`config.mk`:
```
export PLATFORM = asap7
export DESIGN_NAME = ccm_arbiter
export DESIGN_NICKNAME = d
export VERILOG_FILES = /design/src/rtl/ccm_arbiter.sv
export SDC_FILE = /design/constraint.sdc
export NUM_CORES = 1
export LEC_CHECK = 0
export BUFFER_PORTS_ARGS = -buffer_cell BUFx2_ASAP7_75t_R
export CAP_MARGIN = 10
export CORE_MARGIN = 1
export CORE_UTILIZATION = 40
export CORNER = BC
export DETAILED_ROUTE_END_ITERATION = 6
export PLACE_DENSITY = 0.78
export SYNTH_ARGS = -nofsm -noshare
export SYNTH_HDL_FRONTEND = slang
export SYNTH_SLANG_ARGS = --single-unit
```
`constraint.sdc`:
```
# times in ps, capacitances in fF
create_clock -name clk -period 170 [get_ports clk]
set_input_delay 51 -clock clk [delete_from_list [all_inputs] [get_ports clk]]
set_output_delay 51 -clock clk [all_outputs]
set_load 1 [all_outputs]
```
`src/rtl/ccm_arbiter.sv`:
```
// Three-way arbiter for the single-ported code memory: fetch (rd), loader (wr), debug (rd).
// Debug requester is compiled in only when CCM_DBG_PORT_EN is defined.
module ccm_arbiter #(
  parameter int ADDR_WIDTH   = 11,
  parameter int DATA_WIDTH   = 32,
  parameter int STARVE_LIMIT = 4
) (
  input  logic                  clk,
  input  logic                  rst,
  input  logic                  f_req,
  input  logic [ADDR_WIDTH-1:0] f_addr,
  output logic                  f_gnt,
  output logic [DATA_WIDTH-1:0] f_rd_data,
  output logic                  f_rd_valid,
  input  logic                  l_req,
  input  logic [ADDR_WIDTH-1:0] l_addr,
  input  logic [DATA_WIDTH-1:0] l_wr_data,
  output logic                  l_gnt,
  input  logic                  d_req,
  input  logic [ADDR_WIDTH-1:0] d_addr,
  output logic                  d_gnt,
  output logic [DATA_WIDTH-1:0] d_rd_data,
  output logic                  d_rd_valid,
  output logic                  mem_rd,
  output logic [ADDR_WIDTH-1:0] mem_rd_addr,
  input  logic [DATA_WIDTH-1:0] mem_rd_data,
  output logic                  mem_wr,
  output logic [ADDR_WIDTH-1:0] mem_wr_addr,
  output logic [DATA_WIDTH-1:0] mem_wr_data,
  output logic [1:0]            owner
);

  typedef enum logic [1:0] {IDLE = 2'd0, GNT_F = 2'd1, GNT_L = 2'd2, GNT_D = 2'd3} state_t;

  localparam logic [3:0] LIMIT = 4'(STARVE_LIMIT);

  state_t     state, state_nxt;
  logic [3:0] starve_cnt, starve_nxt;
  logic       f_elig, l_elig, d_elig, f_force;
  logic       rd_tag_f, rd_tag_d;

  assign f_gnt = (state == GNT_F);
  assign l_gnt = (state == GNT_L);
  assign owner = state;

  assign f_rd_data  = mem_rd_data;
  assign d_rd_data  = mem_rd_data;
  assign f_rd_valid = rd_tag_f;

`ifdef CCM_DBG_PORT_EN
  assign d_gnt      = (state == GNT_D);
  assign d_rd_valid = rd_tag_d;
  assign d_elig     = d_req & ~d_gnt;
`else
  logic unused_dbg;
  assign d_gnt      = 1'b0;
  assign d_rd_valid = 1'b0;
  assign d_elig     = 1'b0;
  assign unused_dbg = d_req ^ rd_tag_d;
`endif

  // A requester whose grant is showing this cycle is ignored, so a held req
  // cannot be granted twice back to back.
  assign f_elig  = f_req & ~f_gnt;
  assign l_elig  = l_req & ~l_gnt;
  assign f_force = f_elig && (starve_cnt == LIMIT);

  always_ff @(posedge clk) begin
    if (rst) begin
      state      <= IDLE;
      starve_cnt <= 4'd0;
    end else begin
      state      <= state_nxt;
      starve_cnt <= starve_nxt;
    end
  end

  always_comb begin
    state_nxt  = IDLE;
    starve_nxt = starve_cnt;
    if (f_force)     state_nxt = GNT_F;
    else if (l_elig) state_nxt = GNT_L;
    else if (d_elig) state_nxt = GNT_D;
    else if (f_elig) state_nxt = GNT_F;

    if (!f_req || state_nxt == GNT_F)     starve_nxt = 4'd0;
    else if (f_elig && starve_cnt < LIMIT) starve_nxt = starve_cnt + 4'd1;
  end

  // Memory command is registered alongside the owner state; the tag follows
  // the read grant by one cycle to line up with the macro's read latency.
  always_ff @(posedge clk) begin
    if (rst) begin
      mem_rd      <= 1'b0;
      mem_wr      <= 1'b0;
      mem_rd_addr <= '0;
      mem_wr_addr <= '0;
      mem_wr_data <= '0;
      rd_tag_f    <= 1'b0;
      rd_tag_d    <= 1'b0;
    end else begin
      mem_rd   <= (state_nxt == GNT_F) || (state_nxt == GNT_D);
      mem_wr   <= (state_nxt == GNT_L);
      rd_tag_f <= (state == GNT_F);
      rd_tag_d <= (state == GNT_D);
      if (state_nxt == GNT_F)      mem_rd_addr <= f_addr;
      else if (state_nxt == GNT_D) mem_rd_addr <= d_addr;
      if (state_nxt == GNT_L) begin
        mem_wr_addr <= l_addr;
        mem_wr_data <= l_wr_data;
      end
    end
  end

endmodule
```
* Yosys cells after proc, flatten, opt, wreduce, memory -nomap -nowiden
Cells that the tools add are included.
Word-level totals: register bits after elaboration 63, input bits 102, output and inout bits 127, logic and storage cells 32
Cells by class: $add $sub $neg 1, magnitude comparators 1, equal/unequal tests 6, mux-type cells 5, bitwise logic cells 4, reduce and logical (&&, ||, !) cells 7
Operators by type and width (number):
- $mux 11 | 2
- $eq 2x2->1 const B | 3
- $add 4x1->4 const B | 1
- $eq 2x1->1 const B | 2
- $eq 4x3->1 const B | 1
- $lt 4x3->1 const B | 1
- $mux 2 | 2
- $and 1x1->1 | 2
- $logic_and 1x1->1 | 2
- $logic_or 1x1->1 | 2
- $not 1->1 | 2
- $reduce_bool 2->1 | 1
- $reduce_or 2->1 | 1
- $logic_not 1->1 | 1
- $mux 1 | 1

* Depth between registers and ports, before layout
Gate-level depths: netlist of run 1.
depth in word-level cells 9, mapped depth 6

* Least setup slack after synthesis of run 1
OpenSTA, ideal clock, no wires.
kind reg-to-reg, start point reg mem_wr (netlist name), end point reg mem_wr_addr[4], library setup time 15.2 ps, arrival 159.6 ps, data required time 154.8 ps, setup slack -4.8 ps, cell stages (with the launch flop) 7, path buffers 2, cell sequence DFFHQNx1 -> INVx3 -> OA21x2 -> BUFx6f -> AOI21x1 -> BUFx3 -> OA211x2
RTL lines:
- to (signal assigned) | RTL line 109 | mem_wr_addr <= l_addr;
- to (decl) | RTL line 28 | output logic [ADDR_WIDTH-1:0] mem_wr_addr,

* Worst setup path in the final report of run 1
start point reg state[0], in the netlist owner[0], end point out f_gnt
Between the ends: word-level cells in the longest chain between the ends 1
RTL lines:
- from (decl) | RTL line 37 | state_t state, state_nxt;
- from (signal assigned) | RTL line 73 | state <= state_nxt;
- $eq 2x1->1 | RTL line 42 | assign f_gnt = (state == GNT_F);
- to (decl) | RTL line 12 | output logic f_gnt,
No other way between the ends.

==> results of run 1 <==
==> Yosys cell counts (all sizes together) <==
cell	n	area, um2
AND2	16	1.40
AND3	3	0.262
AND4	3	0.306
AO21	12	1.05
AO211	43	10.0
AOI21	1	0.117
BUF	98	7.51
DFFHQN	61	17.8
INV	62	2.76
NAND3	1	0.160
NOR2	12	1.05
OA21	1	0.102
OA211	56	6.53
OAI21	2	0.233
OAI22	1	0.146
TIELO	1	0.0437
XNOR2	1	0.160
==> worst min-delay path, cell delays in order <==
cell and delay, ps:
BUFx2 11, BUFx3 19, NOR2x1 11
==> cells by family (layout without fill, tap and decap cells) <==
| kind of cell | after synthesis | after routing |
|---|---|---|
| and+or+nand+nor | 35 | 35 |
| buffers and inverters | 160 | 244 |
| other | 1 | 2 |
| DFF | 61 | 61 |
| xor gates and xnor gates | 1 | 1 |
| AOI/OAI and AO/OA | 116 | 117 |
==> metal layers <==
layer | up-vias | global-route usage (%)
M6 | 0 | 0.322
M7 | - | 0
M2 | 1808 | 15.7
M3 | 223 | 12.8
M1 | 1353 | -
M4 | 135 | 3.39
M5 | 26 | 3.17
==> repair_timing <==
action / in CTS / in global routing
gates cloned: 0 / 14
setup buffers: 4 / 10
endpoints found under the setup margin: 6 / 62
pin swaps: 7 / 16
gates resized for setup: 9 / 48
hold buffers: 0 / 0
==> report_power, final <==
| group | total [mW] | switching (mW) | internal (mW) |
|---|---|---|---|
| Clock | 0.373 | 0.193 | 0.179 |
| Combinational | 0.326 | 0.135 | 0.191 |
| Sequential | 0.601 | 0.0144 | 0.587 |
==> how the worst min path moves through the flow <==
stage	start	cells past startpoint	to
after floorplan	starve_cnt[3]$_SDFFE_PP0P_	2	starve_cnt[3]$_SDFFE_PP0P_
after global placement	mem_wr$_SDFF_PP0_	1	f_rd_valid$_SDFF_PP0_
after detailed placement	mem_wr$_SDFF_PP0_	1	f_rd_valid$_SDFF_PP0_
after CTS	f_req	3	starve_cnt[0]$_SDFFE_PP0P_
after global routing	rst	3	owner[0]$_SDFF_PP0_
final	rst	3	owner[0]$_SDFF_PP0_
==> registers in the layout, summed over array words and instances, names as in the netlist <==
register	count
mem_wr	1
f_rd_valid	1
owner	1
mem_wr_data	32
mem_rd_addr	11
starve_cnt	4
mem_wr_addr	11
==> area by class of cell <==
class | instances | area, um2 | area share (%)
multi-input combinational | 153 | 21.8 | 35.3
sequential | 61 | 17.8 | 28.8
timing repair buffer | 167 | 15.5 | 25.2
inverter | 62 | 2.76 | 4.46
tap | 80 | 2.33 | 3.78
clock buffer | 14 | 1.37 | 2.22
tie | 2 | 0.0875 | 0.142
clock inverter | 1 | 0.0729 | 0.118
==> through the flow <==
step	setup WS, ps	util (%)	instances
floorplan	-4.28	-	375
global placement	-4.68	46.7	499
detailed placement	-6.03	46.7	499
CTS	-21.8	48.4	517
global route	-26.3	51.7	540
finish	-20.6	51.7	540
==> results.sh, run 1 <==
export IMPL_largest_net_degree_at_the_start_of_global_routing=25
export IMPL_clock_tree_root_cell="BUFx4"
export IMPL_regToRegSetupSlack_ps=-17
export IMPL_drt_vias_per_instance=6.56
export IMPL_fmaxAchievable_mhz=5250
export IMPL_post_route_drc_count=0
export IMPL_ff_to_ff_path_depth=8
export IMPL_wl_m4_um=115
export IMPL_gp_routability_congestion=0.531
export IMPL_detailed_place_area_um2=55.8
export IMPL_worstSetupEndpoint="f_gnt"
export IMPL_mostFrequentLayoutCells="117 x BUFx2, 60 x INVx1, 60 x DFFHQNx1"
export IMPL_fraction_of_the_mapped_netlist_area_in_compound_gates_pct=36.7
export IMPL_clk_path_buf_depth=2
export IMPL_leakage_nw=36.4
export IMPL_timing_final_ws_setup_ps=-20.6
export IMPL_cp_end_kind="output pin"
export IMPL_regToRegStartpoint="mem_wr$_SDFF_PP0_"
export IMPL_first_global_vias=3295
export IMPL_m2_wirelength_um=414
export IMPL_timing_max_slew_rel_slack_pct=87.1
export IMPL_p_total_mw=1.30
export IMPL_htree_levels=3
export IMPL_critical_path_top_cell_by_count="BUFx6f"
export IMPL_pwr_density_cell_nw_per_um2=21100
export IMPL_cts_tree="done"
export IMPL_fin_hold_ws_ps=35.6
export IMPL_yosys_warnings=1
export IMPL_route_vias_total=3545
export IMPL_final_min_period_over_clock_period_pct=112
export IMPL_diodes=0
export IMPL_clk_transition_reported_paths_ps=16
export IMPL_uppermost_layer_routed="M6"
export IMPL_drt_iter0_drc=46
export IMPL_starting_density_of_the_core_pct=41.5
export IMPL_path_length_in_cells_of_the_critical_path=4
export IMPL_critPathKind="register to output pin"
export IMPL_adder_cell_area_share_of_the_yosys_netlist_pct=0
export IMPL_finalHoldViolations=0
export IMPL_cts_inserted_buffers=9
export IMPL_synth_cells=374
export IMPL_num_fill_cells=575
export IMPL_critPathArrivalTime_ps=140
export IMPL_post_synth_instance_area_um2=49.6
export IMPL_grt_total_usage_pct=7.14
export IMPL_timing_critical_path_fanout_max=4
export IMPL_nNetsFinal=558
export IMPL_path_buf_inv=3
export IMPL_critical_path_slowest_cell="DFFHQNx1"
export IMPL_grt_setup_unrepaired="yes"
export IMPL_die_width_um=13.1
export IMPL_drv_slew=0
export IMPL_final_setup_skew_ps=3.17
export IMPL_failed_checks="negative setup slack"
export IMPL_critical_path_cell_chain="INVx2 > BUFx6f > AND2x4 > BUFx6f"
export IMPL_row_count=40
export IMPL_main_combinational_cell_family_by_area_after_synthesis="compound AO/OA/AOI/OAI gates"
export IMPL_setup_viol=53
export IMPL_drt_first_pass_iters=4
export IMPL_floorplan_die_area_um2=173
export IMPL_core_ar_um2=120
export IMPL_synthDistinctLibCells=22
export IMPL_cts_sinks=61
export IMPL_worstPathRequired_ps=119
export IMPL_synth_ff_latch_count=61
export IMPL_timing_worst_slew_pin_value_ps=41.4
export IMPL_antenna_violating_nets_remaining=0
export IMPL_synth_xor_area_share_pct=0.323
export IMPL_grt_overflow_total=0
export IMPL_synth_seq_area_share_pct=35.8
export IMPL_timing_max_cap_violations=0
export IMPL_die_height_um=13.1
export IMPL_detailroute_wirelength_m3_um=503
export IMPL_worst_ir_drop_vdd_mv=12.5
export IMPL_postLayoutCellArea_um2=61.8
export IMPL_final_common_cell="BUFx2"
export IMPL_dpl_hpwl_um=774
export IMPL_setup_worst_path_start="owner[0]$_SDFF_PP0_"
export IMPL_worst_skew_pair_late_latency_ps=45
export IMPL_syn_area_per_cell_um2=0.133
export IMPL_holdCritPathClass="primary input to register"
export IMPL_period_minus_slack_ps=191
export IMPL_drt_total_wl_um=1100
export IMPL_area_growth_synth_to_final_pct=24.4
export IMPL_worst_r2r_endpoint="mem_wr_addr[5]$_SDFFE_PP0P_"
export IMPL_worst_setup_path_start_kind="register"
export IMPL_layout_drive_gt1_share_pct=65.9
export IMPL_post_drt_wl_per_cell_um=2.04
export IMPL_worst_path_largest_cell_delay_ps=45
export IMPL_outcome="finished with violations"
export IMPL_post_synth_and_or_nand_nor_area_fraction_pct=6.40
export IMPL_io_pins=229
export IMPL_tns_ps=-496
export IMPL_critical_path_top_delay_family="flip-flops"
export IMPL_grt_pass1_wl_um=1600
export IMPL_numPortBuffers=118
Power figures use the tool's default switching activity.
==> run 2: changes to the inputs <==
--- a/config.mk
+++ b/config.mk
@@ -11,6 +11,7 @@
 export CORE_UTILIZATION = 40
 export CORNER = BC
 export DETAILED_ROUTE_END_ITERATION = 6
+export GPL_TIMING_DRIVEN = 0
 export PLACE_DENSITY = 0.78
 export SYNTH_ARGS = -nofsm -noshare
 export SYNTH_HDL_FRONTEND = slang
==> run 2 against run 1 <==
Against the previous run: the run still ends with negative setup slack unresolved; cell count rose by 24%; via count rose by 15%; non-clock buffer count rose by 133; sequential power barely moved; worst setup slack improved by 0.77 ps; clock power rose by 3%; fmax rose by 0.40%; global-route usage rose by 1.4 points; total power rose by 4.9%; critical path depth fell by 1; sequential share of layout area fell by 3.4 points; critical endpoint is now l_gnt; largest cell class is now buffers; highest routed layer is now M5.
==> results.sh, run 2 (same netlist as run 1, synthesis figures left out) <==
export IMPL_outcome="finished with violations"
export IMPL_failed_checks="negative setup slack"
export IMPL_post_route_drc_count=0
export IMPL_worst_setup_path_start_kind="register"
export IMPL_final_common_cell="BUFx2"
export IMPL_grt_total_usage_pct=8.51
export IMPL_leakage_nw=40.5
export IMPL_holdCritPathClass="primary input to register"
export IMPL_timing_worst_slew_pin_value_ps=50.9
export IMPL_route_vias_total=4061
export IMPL_drt_total_wl_um=1230
export IMPL_finalHoldViolations=0
export IMPL_worst_ir_drop_vdd_mv=10.9
export IMPL_cts_sinks=61
export IMPL_detailedPlace_worstSlack_ps=-18.6
export IMPL_nNetsFinal=691
export IMPL_grt_setup_unrepaired="yes"
export IMPL_drt_iter0_drc=63
export IMPL_fmaxAchievable_mhz=5270
export IMPL_floorplan_die_area_um2=173
export IMPL_critPathArrivalTime_ps=139
export IMPL_setup_viol=58
export IMPL_die_width_um=13.1
export IMPL_postLayoutCellArea_um2=70.0
export IMPL_grt_pass1_wl_um=1920
export IMPL_first_global_vias=4169
export IMPL_antenna_violating_nets_remaining=0
export IMPL_timing_max_slew_rel_slack_pct=84.1
export IMPL_dpl_hpwl_um=979
export IMPL_layout_drive_gt1_share_pct=73.4
export IMPL_cts_tree="done"
export IMPL_critPathKind="register to output pin"
export IMPL_clock_tree_root_cell="BUFx4"
export IMPL_drv_slew=0
export IMPL_largest_register_ff_count=32
export IMPL_drt_first_pass_iters=4
export IMPL_diodes=0
export IMPL_numPortBuffers=182
export IMPL_row_count=40
export IMPL_timing_final_ws_setup_ps=-19.8
export IMPL_gp_routability_congestion=0.533
export IMPL_max_flop_register="mem_wr_data"
export IMPL_biggestRegsByFlops="mem_wr_data x32, mem_rd_addr x11, mem_wr_addr x11"
export IMPL_io_pins=229
export IMPL_area_growth_synth_to_final_pct=41.1
export IMPL_cts_inserted_buffers=9
export IMPL_post_drt_wl_per_cell_um=1.84
export IMPL_final_min_period_over_clock_period_pct=112
export IMPL_core_ar_um2=120
export IMPL_pwr_density_cell_nw_per_um2=19500
export IMPL_mostFrequentLayoutCells="255 x BUFx2, 60 x INVx1, 59 x DFFHQNx1"
export IMPL_die_height_um=13.1
export IMPL_drt_vias_per_instance=6.05
export IMPL_clk_path_buf_depth=2
export IMPL_grt_overflow_total=0
export IMPL_largest_net_degree_at_the_start_of_global_routing=12
export IMPL_htree_levels=3
export IMPL_timing_critical_path_fanout_max=6
export IMPL_final_setup_skew_ps=2.15
export IMPL_period_minus_slack_ps=190
export IMPL_starting_density_of_the_core_pct=41.5
export IMPL_worst_skew_pair_late_latency_ps=44
export IMPL_cp_end_kind="output pin"
export IMPL_timing_max_cap_violations=0
export IMPL_clk_transition_reported_paths_ps=15
export IMPL_worstPathRequired_ps=119
export IMPL_detailed_place_area_um2=65.3
[run 2: changes by cell type in the layout (fill, tap and decap cells not counted), moves of 2 or more]
cell	previous run	this run
BUFx4f	5	3
BUFx2	117	255
BUFx6f	31	11
BUFx3	15	30
[run 2: critical path, cell delays in order, from the launching register on]
cell,delay (ps)
DFFHQNx2,52
INVx3,14
AND2x4,16
BUFx6f,11
[run 2: path summary, 6_finish.rpt]
check	startpoint	endpoint	slack (ps)	depth (start not counted)
max	mem_wr$_SDFF_PP0_	l_gnt	-20	3
min	rst	mem_rd_addr[10]$_SDFFE_PP0P_	27	3
max reg2reg	owner[0]$_SDFF_PP0_	mem_wr_data[7]$_SDFFE_PP0P_	-16	6
min reg2reg	starve_cnt[3]$_SDFFE_PP0P_	starve_cnt[3]$_SDFFE_PP0P_	49	2
[run 2: report_power, final]
part,internal (mW),switching (mW),leakage [nW]
clock network,0.197,0.186,1.14
logic,0.228,0.151,29.5
registers,0.587,0.0154,9.93
total,1.01,0.352,40.5
[run 2: cell type report]
class	instances	area [um2]
Inverter	62	2.77
Buffer	98	7.96
Clock buffer	12	1.39
Clock inverter	1	0.0729
Tie cell	2	0.0875
Timing Repair Buffer	202	15.8
Fill cell	662	49.5
Tap cell	80	2.33
Sequential cell	61	17.8
Multi-Input combinational cell	153	21.8
[run 2: through the flow]
stage | hold WS, ps | util [%] | std cells | total power [mW] | TNS [ps]
after floorplan | 44.3 | - | 375 | 0.831 | -168
after global placement | 46.4 | 54.7 | 637 | 0.958 | -832
after detailed placement | 46.5 | 54.7 | 637 | 0.962 | -815
after CTS | 26.3 | 57.7 | 667 | 1.36 | -637
after global routing | 25.8 | 58.6 | 671 | 1.40 | -1014
final | 27.0 | 58.6 | 671 | 1.36 | -753
[run 2: repair_timing]
action,in CTS,in global routing
hold buffers,0,0
pin swaps,1,17
gates cloned,7,2
resized for setup,30,13
endpoints found under the setup margin,61,66
setup buffers,10,3
[run 2: routing by layer]
metal / global-route usage [%] / wire length [um]
M5: 4.89 / 100
M3: 16.3 / 558
M6: 0 / 0
M4: 3.68 / 127
M2: 16.9 / 448
M7: 0 / 0
==> run 3: changes to the inputs <==
--- a/config.mk
+++ b/config.mk
@@ -12,7 +12,7 @@
 export CORNER = BC
 export DETAILED_ROUTE_END_ITERATION = 6
 export GPL_TIMING_DRIVEN = 0
-export PLACE_DENSITY = 0.78
+export PLACE_DENSITY = 0.76
 export SYNTH_ARGS = -nofsm -noshare
 export SYNTH_HDL_FRONTEND = slang
 export SYNTH_SLANG_ARGS = --single-unit
==> constraint.sdc (replaced) <==
# times in ps, capacitances in fF
create_clock -name clk -period 220 [get_ports clk]
set_input_delay 66 -clock clk [delete_from_list [all_inputs] [get_ports clk]]
set_output_delay 66 -clock clk [all_outputs]
set_load 1 [all_outputs]
==> run 3 against run 2 <==
Against the previous run: critical path depth unchanged; total power shrank 17%; the flow now finishes without violations; cell count decreased by 2.8%; critical path type unchanged.
==> results.sh, run 3 (same netlist as run 1, synthesis figures left out) <==
export IMPL_final_common_cell="BUFx2"
export IMPL_final_setup_skew_ps=2.33
export IMPL_post_cts_setup_buffers=0
export IMPL_internal_power_mw=0.849
export IMPL_core_ar_um2=120
export IMPL_groute_layer_m4_usage_pct=3.53
export IMPL_finalCoreUtilization_pct=56.4
export IMPL_area_growth_synth_to_final_pct=35.8
export IMPL_outcome="finished, final reports clean"
export IMPL_tns_ps=0
export IMPL_cts_inserted_buffers=9
export IMPL_drt_first_pass_iters=3
export IMPL_mostFrequentLayoutCells="265 x BUFx2, 61 x DFFHQNx1, 60 x INVx1"
export IMPL_post_route_drc_count=0
export IMPL_nNetsFinal=670
export IMPL_path_buf_inv=2
export IMPL_cp_end_kind="output pin"
export IMPL_critical_path_cell_chain="INVx2 > AND2x2 > BUFx2"
export IMPL_busiest_grt_layer="M2"
export IMPL_cts_sinks=61
export IMPL_regToRegSetupSlack_ps=29
export IMPL_power_switching_mw=0.278
export IMPL_grt_pass1_wl_um=1810
export IMPL_post_drt_wl_per_cell_um=1.76
export IMPL_row_count=40
export IMPL_clk_transition_reported_paths_ps=16
export IMPL_pwr_density_cell_nw_per_um2=16700
export IMPL_die_height_um=13.1
export IMPL_ff_to_ff_path_depth=6
export IMPL_drv_slew=0
export IMPL_p_clk_share_pct=35.5
export IMPL_clock_tree_root_cell="BUFx4"
export IMPL_first_global_vias=3900
export IMPL_cts_tree="done"
export IMPL_finalHoldViolations=0
export IMPL_route_vias_total=3882
export IMPL_critical_path_slowest_cell="DFFHQNx1"
export IMPL_antenna_violating_nets_remaining=0
export IMPL_worstPathRequired_ps=154
export IMPL_post_cts_resized=0
export IMPL_drt_iter0_drc=50
export IMPL_timing_worst_slew_pin_value_ps=41.6
export IMPL_critical_path_top_delay_family="flip-flops"
export IMPL_worst_path_largest_cell_delay_ps=51
export IMPL_drt_total_wl_um=1150
export IMPL_floorplan_die_area_um2=173
export IMPL_diodes=0
export IMPL_final_min_period_over_clock_period_pct=96.5
export IMPL_critPathArrivalTime_ps=146
export IMPL_worst_ir_drop_vdd_mv=7.85
export IMPL_dpl_hpwl_um=961
export IMPL_largest_register_ff_count=32
export IMPL_cts_hold_buffers=0
export IMPL_max_flop_register="mem_wr_data"
export IMPL_p_seq_share_pct=41.2
export IMPL_holdCritPathClass="primary input to register"
export IMPL_starting_density_of_the_core_pct=41.5
export IMPL_fmaxAchievable_mhz=4710
export IMPL_leakage_nw=37.9
export IMPL_timing_max_slew_rel_slack_pct=87.0
export IMPL_regToRegStartpoint="owner[0]$_SDFF_PP0_"
export IMPL_use_m2_pct=16.4
export IMPL_worst_skew_pair_late_latency_ps=45
export IMPL_num_fill_cells=597
export IMPL_drt_vias_per_instance=5.95
export IMPL_grt_overflow_total=0
export IMPL_numPortBuffers=182
export IMPL_die_width_um=13.1
export IMPL_worst_setup_path_start_kind="register"
export IMPL_worst_r2r_endpoint="mem_wr_data[7]$_SDFFE_PP0P_"
export IMPL_gp_routability_congestion=0.531
export IMPL_clk_path_buf_depth=2
export IMPL_largest_net_degree_at_the_start_of_global_routing=11
export IMPL_grt_total_usage_pct=7.96
export IMPL_fin_hold_ws_ps=42.0
export IMPL_timing_max_cap_violations=0
export IMPL_setup_viol=0
export IMPL_layout_drive_gt1_share_pct=72.4
export IMPL_worst_hold_path_num_cells=3
export IMPL_switching_share_pct=24.7
export IMPL_grtUsagem3_pct=14.2
export IMPL_hold_path_endpoint="mem_rd_addr[10]$_SDFFE_PP0P_"
export IMPL_period_minus_slack_ps=212
export IMPL_biggestRegsByFlops="mem_wr_data x32, mem_rd_addr x11, mem_wr_addr x11"
export IMPL_combinationalPowerShare_pct=23.2
export IMPL_io_pins=229
export IMPL_critPathKind="register to output pin"
export IMPL_grt_setup_unrepaired="no"
export IMPL_htree_levels=3
export IMPL_hold_start="rst"
export IMPL_timing_critical_path_fanout_max=5
[run 3: changes by cell type in the layout (fill, tap and decap cells not counted), sizes merged]
cell   before  now
BUF       312  294
AOI21       2    1
[run 3: area by class of cell]
cell class                      count  area, um2  area share [%]
Buffer                             98       7.51            11.1
Clock buffer                       14       2.06            3.05
Clock inverter                      1     0.0729           0.108
Inverter                           62       2.76            4.09
Multi-Input combinational cell    152       21.5            32.0
Sequential cell                    61       17.8            26.4
Tap cell                           80       2.33            3.46
Tie cell                            2     0.0875           0.130
Timing Repair Buffer              182       13.3            19.7
[run 3: worst reg2reg max path, delay by kind of cell, from the launching register on]
kind / cells / stage delay (ps)
flops: 1 / 51
buf+inv: 3 / 68
compound gates: 3 / 64
[run 3: power groups by stage]
| stage | Combinational (mW) | Clock, mW | Sequential [mW] |
|---|---|---|---|
| 2_1_floorplan | 0.164 | 0 | 0.477 |
| 3_3_place_gp | 0.261 | 0 | 0.478 |
| 3_5_place_dp | 0.264 | 0 | 0.478 |
| 4_1_cts | 0.265 | 0.403 | 0.465 |
| 5_1_grt | 0.275 | 0.417 | 0.466 |
| 6_report | 0.262 | 0.400 | 0.465 |
[run 3: through the flow]
stage	total power, mW	area [um2]	std cells	worst slack (ps)
2_1_floorplan	0.642	49.7	375	42.6
3_3_place_gp	0.740	65.3	637	15.4
3_5_place_dp	0.743	65.3	637	14.7
4_1_cts	1.13	67.4	652	7.58
5_1_grt	1.16	67.4	652	3.22
6_report	1.13	67.4	652	7.68
[run 3: layer usage]
| layer | routed length [um] | share of wire, % | vias up |
|---|---|---|---|
| M3 | 485 | 42 | 327 |
| M6 | 0 | 0 | 0 |
| M5 | 115 | 10 | 0 |
| M2 | 416 | 36 | 1840 |
| M4 | 128 | 11 | 140 |
| M7 | 0 | 0 | - |
| M1 | - | - | 1575 |
[run 3: worst max path at each step]
| stage | from | endpoint | cells after the start |
|---|---|---|---|
| 2_1_floorplan | f_req | mem_wr_addr[0]$_SDFFE_PP0P_ | 5 |
| 3_5_place_dp | l_req | mem_wr_data[7]$_SDFFE_PP0P_ | 6 |
| 4_1_cts | owner[0]$_SDFF_PP0_ | f_gnt | 3 |
| 6_report | owner[0]$_SDFF_PP0_ | f_gnt | 3 |
| 3_3_place_gp | l_req | mem_wr_data[7]$_SDFFE_PP0P_ | 6 |
| 5_1_grt | owner[0]$_SDFF_PP0_ | f_gnt | 3 |
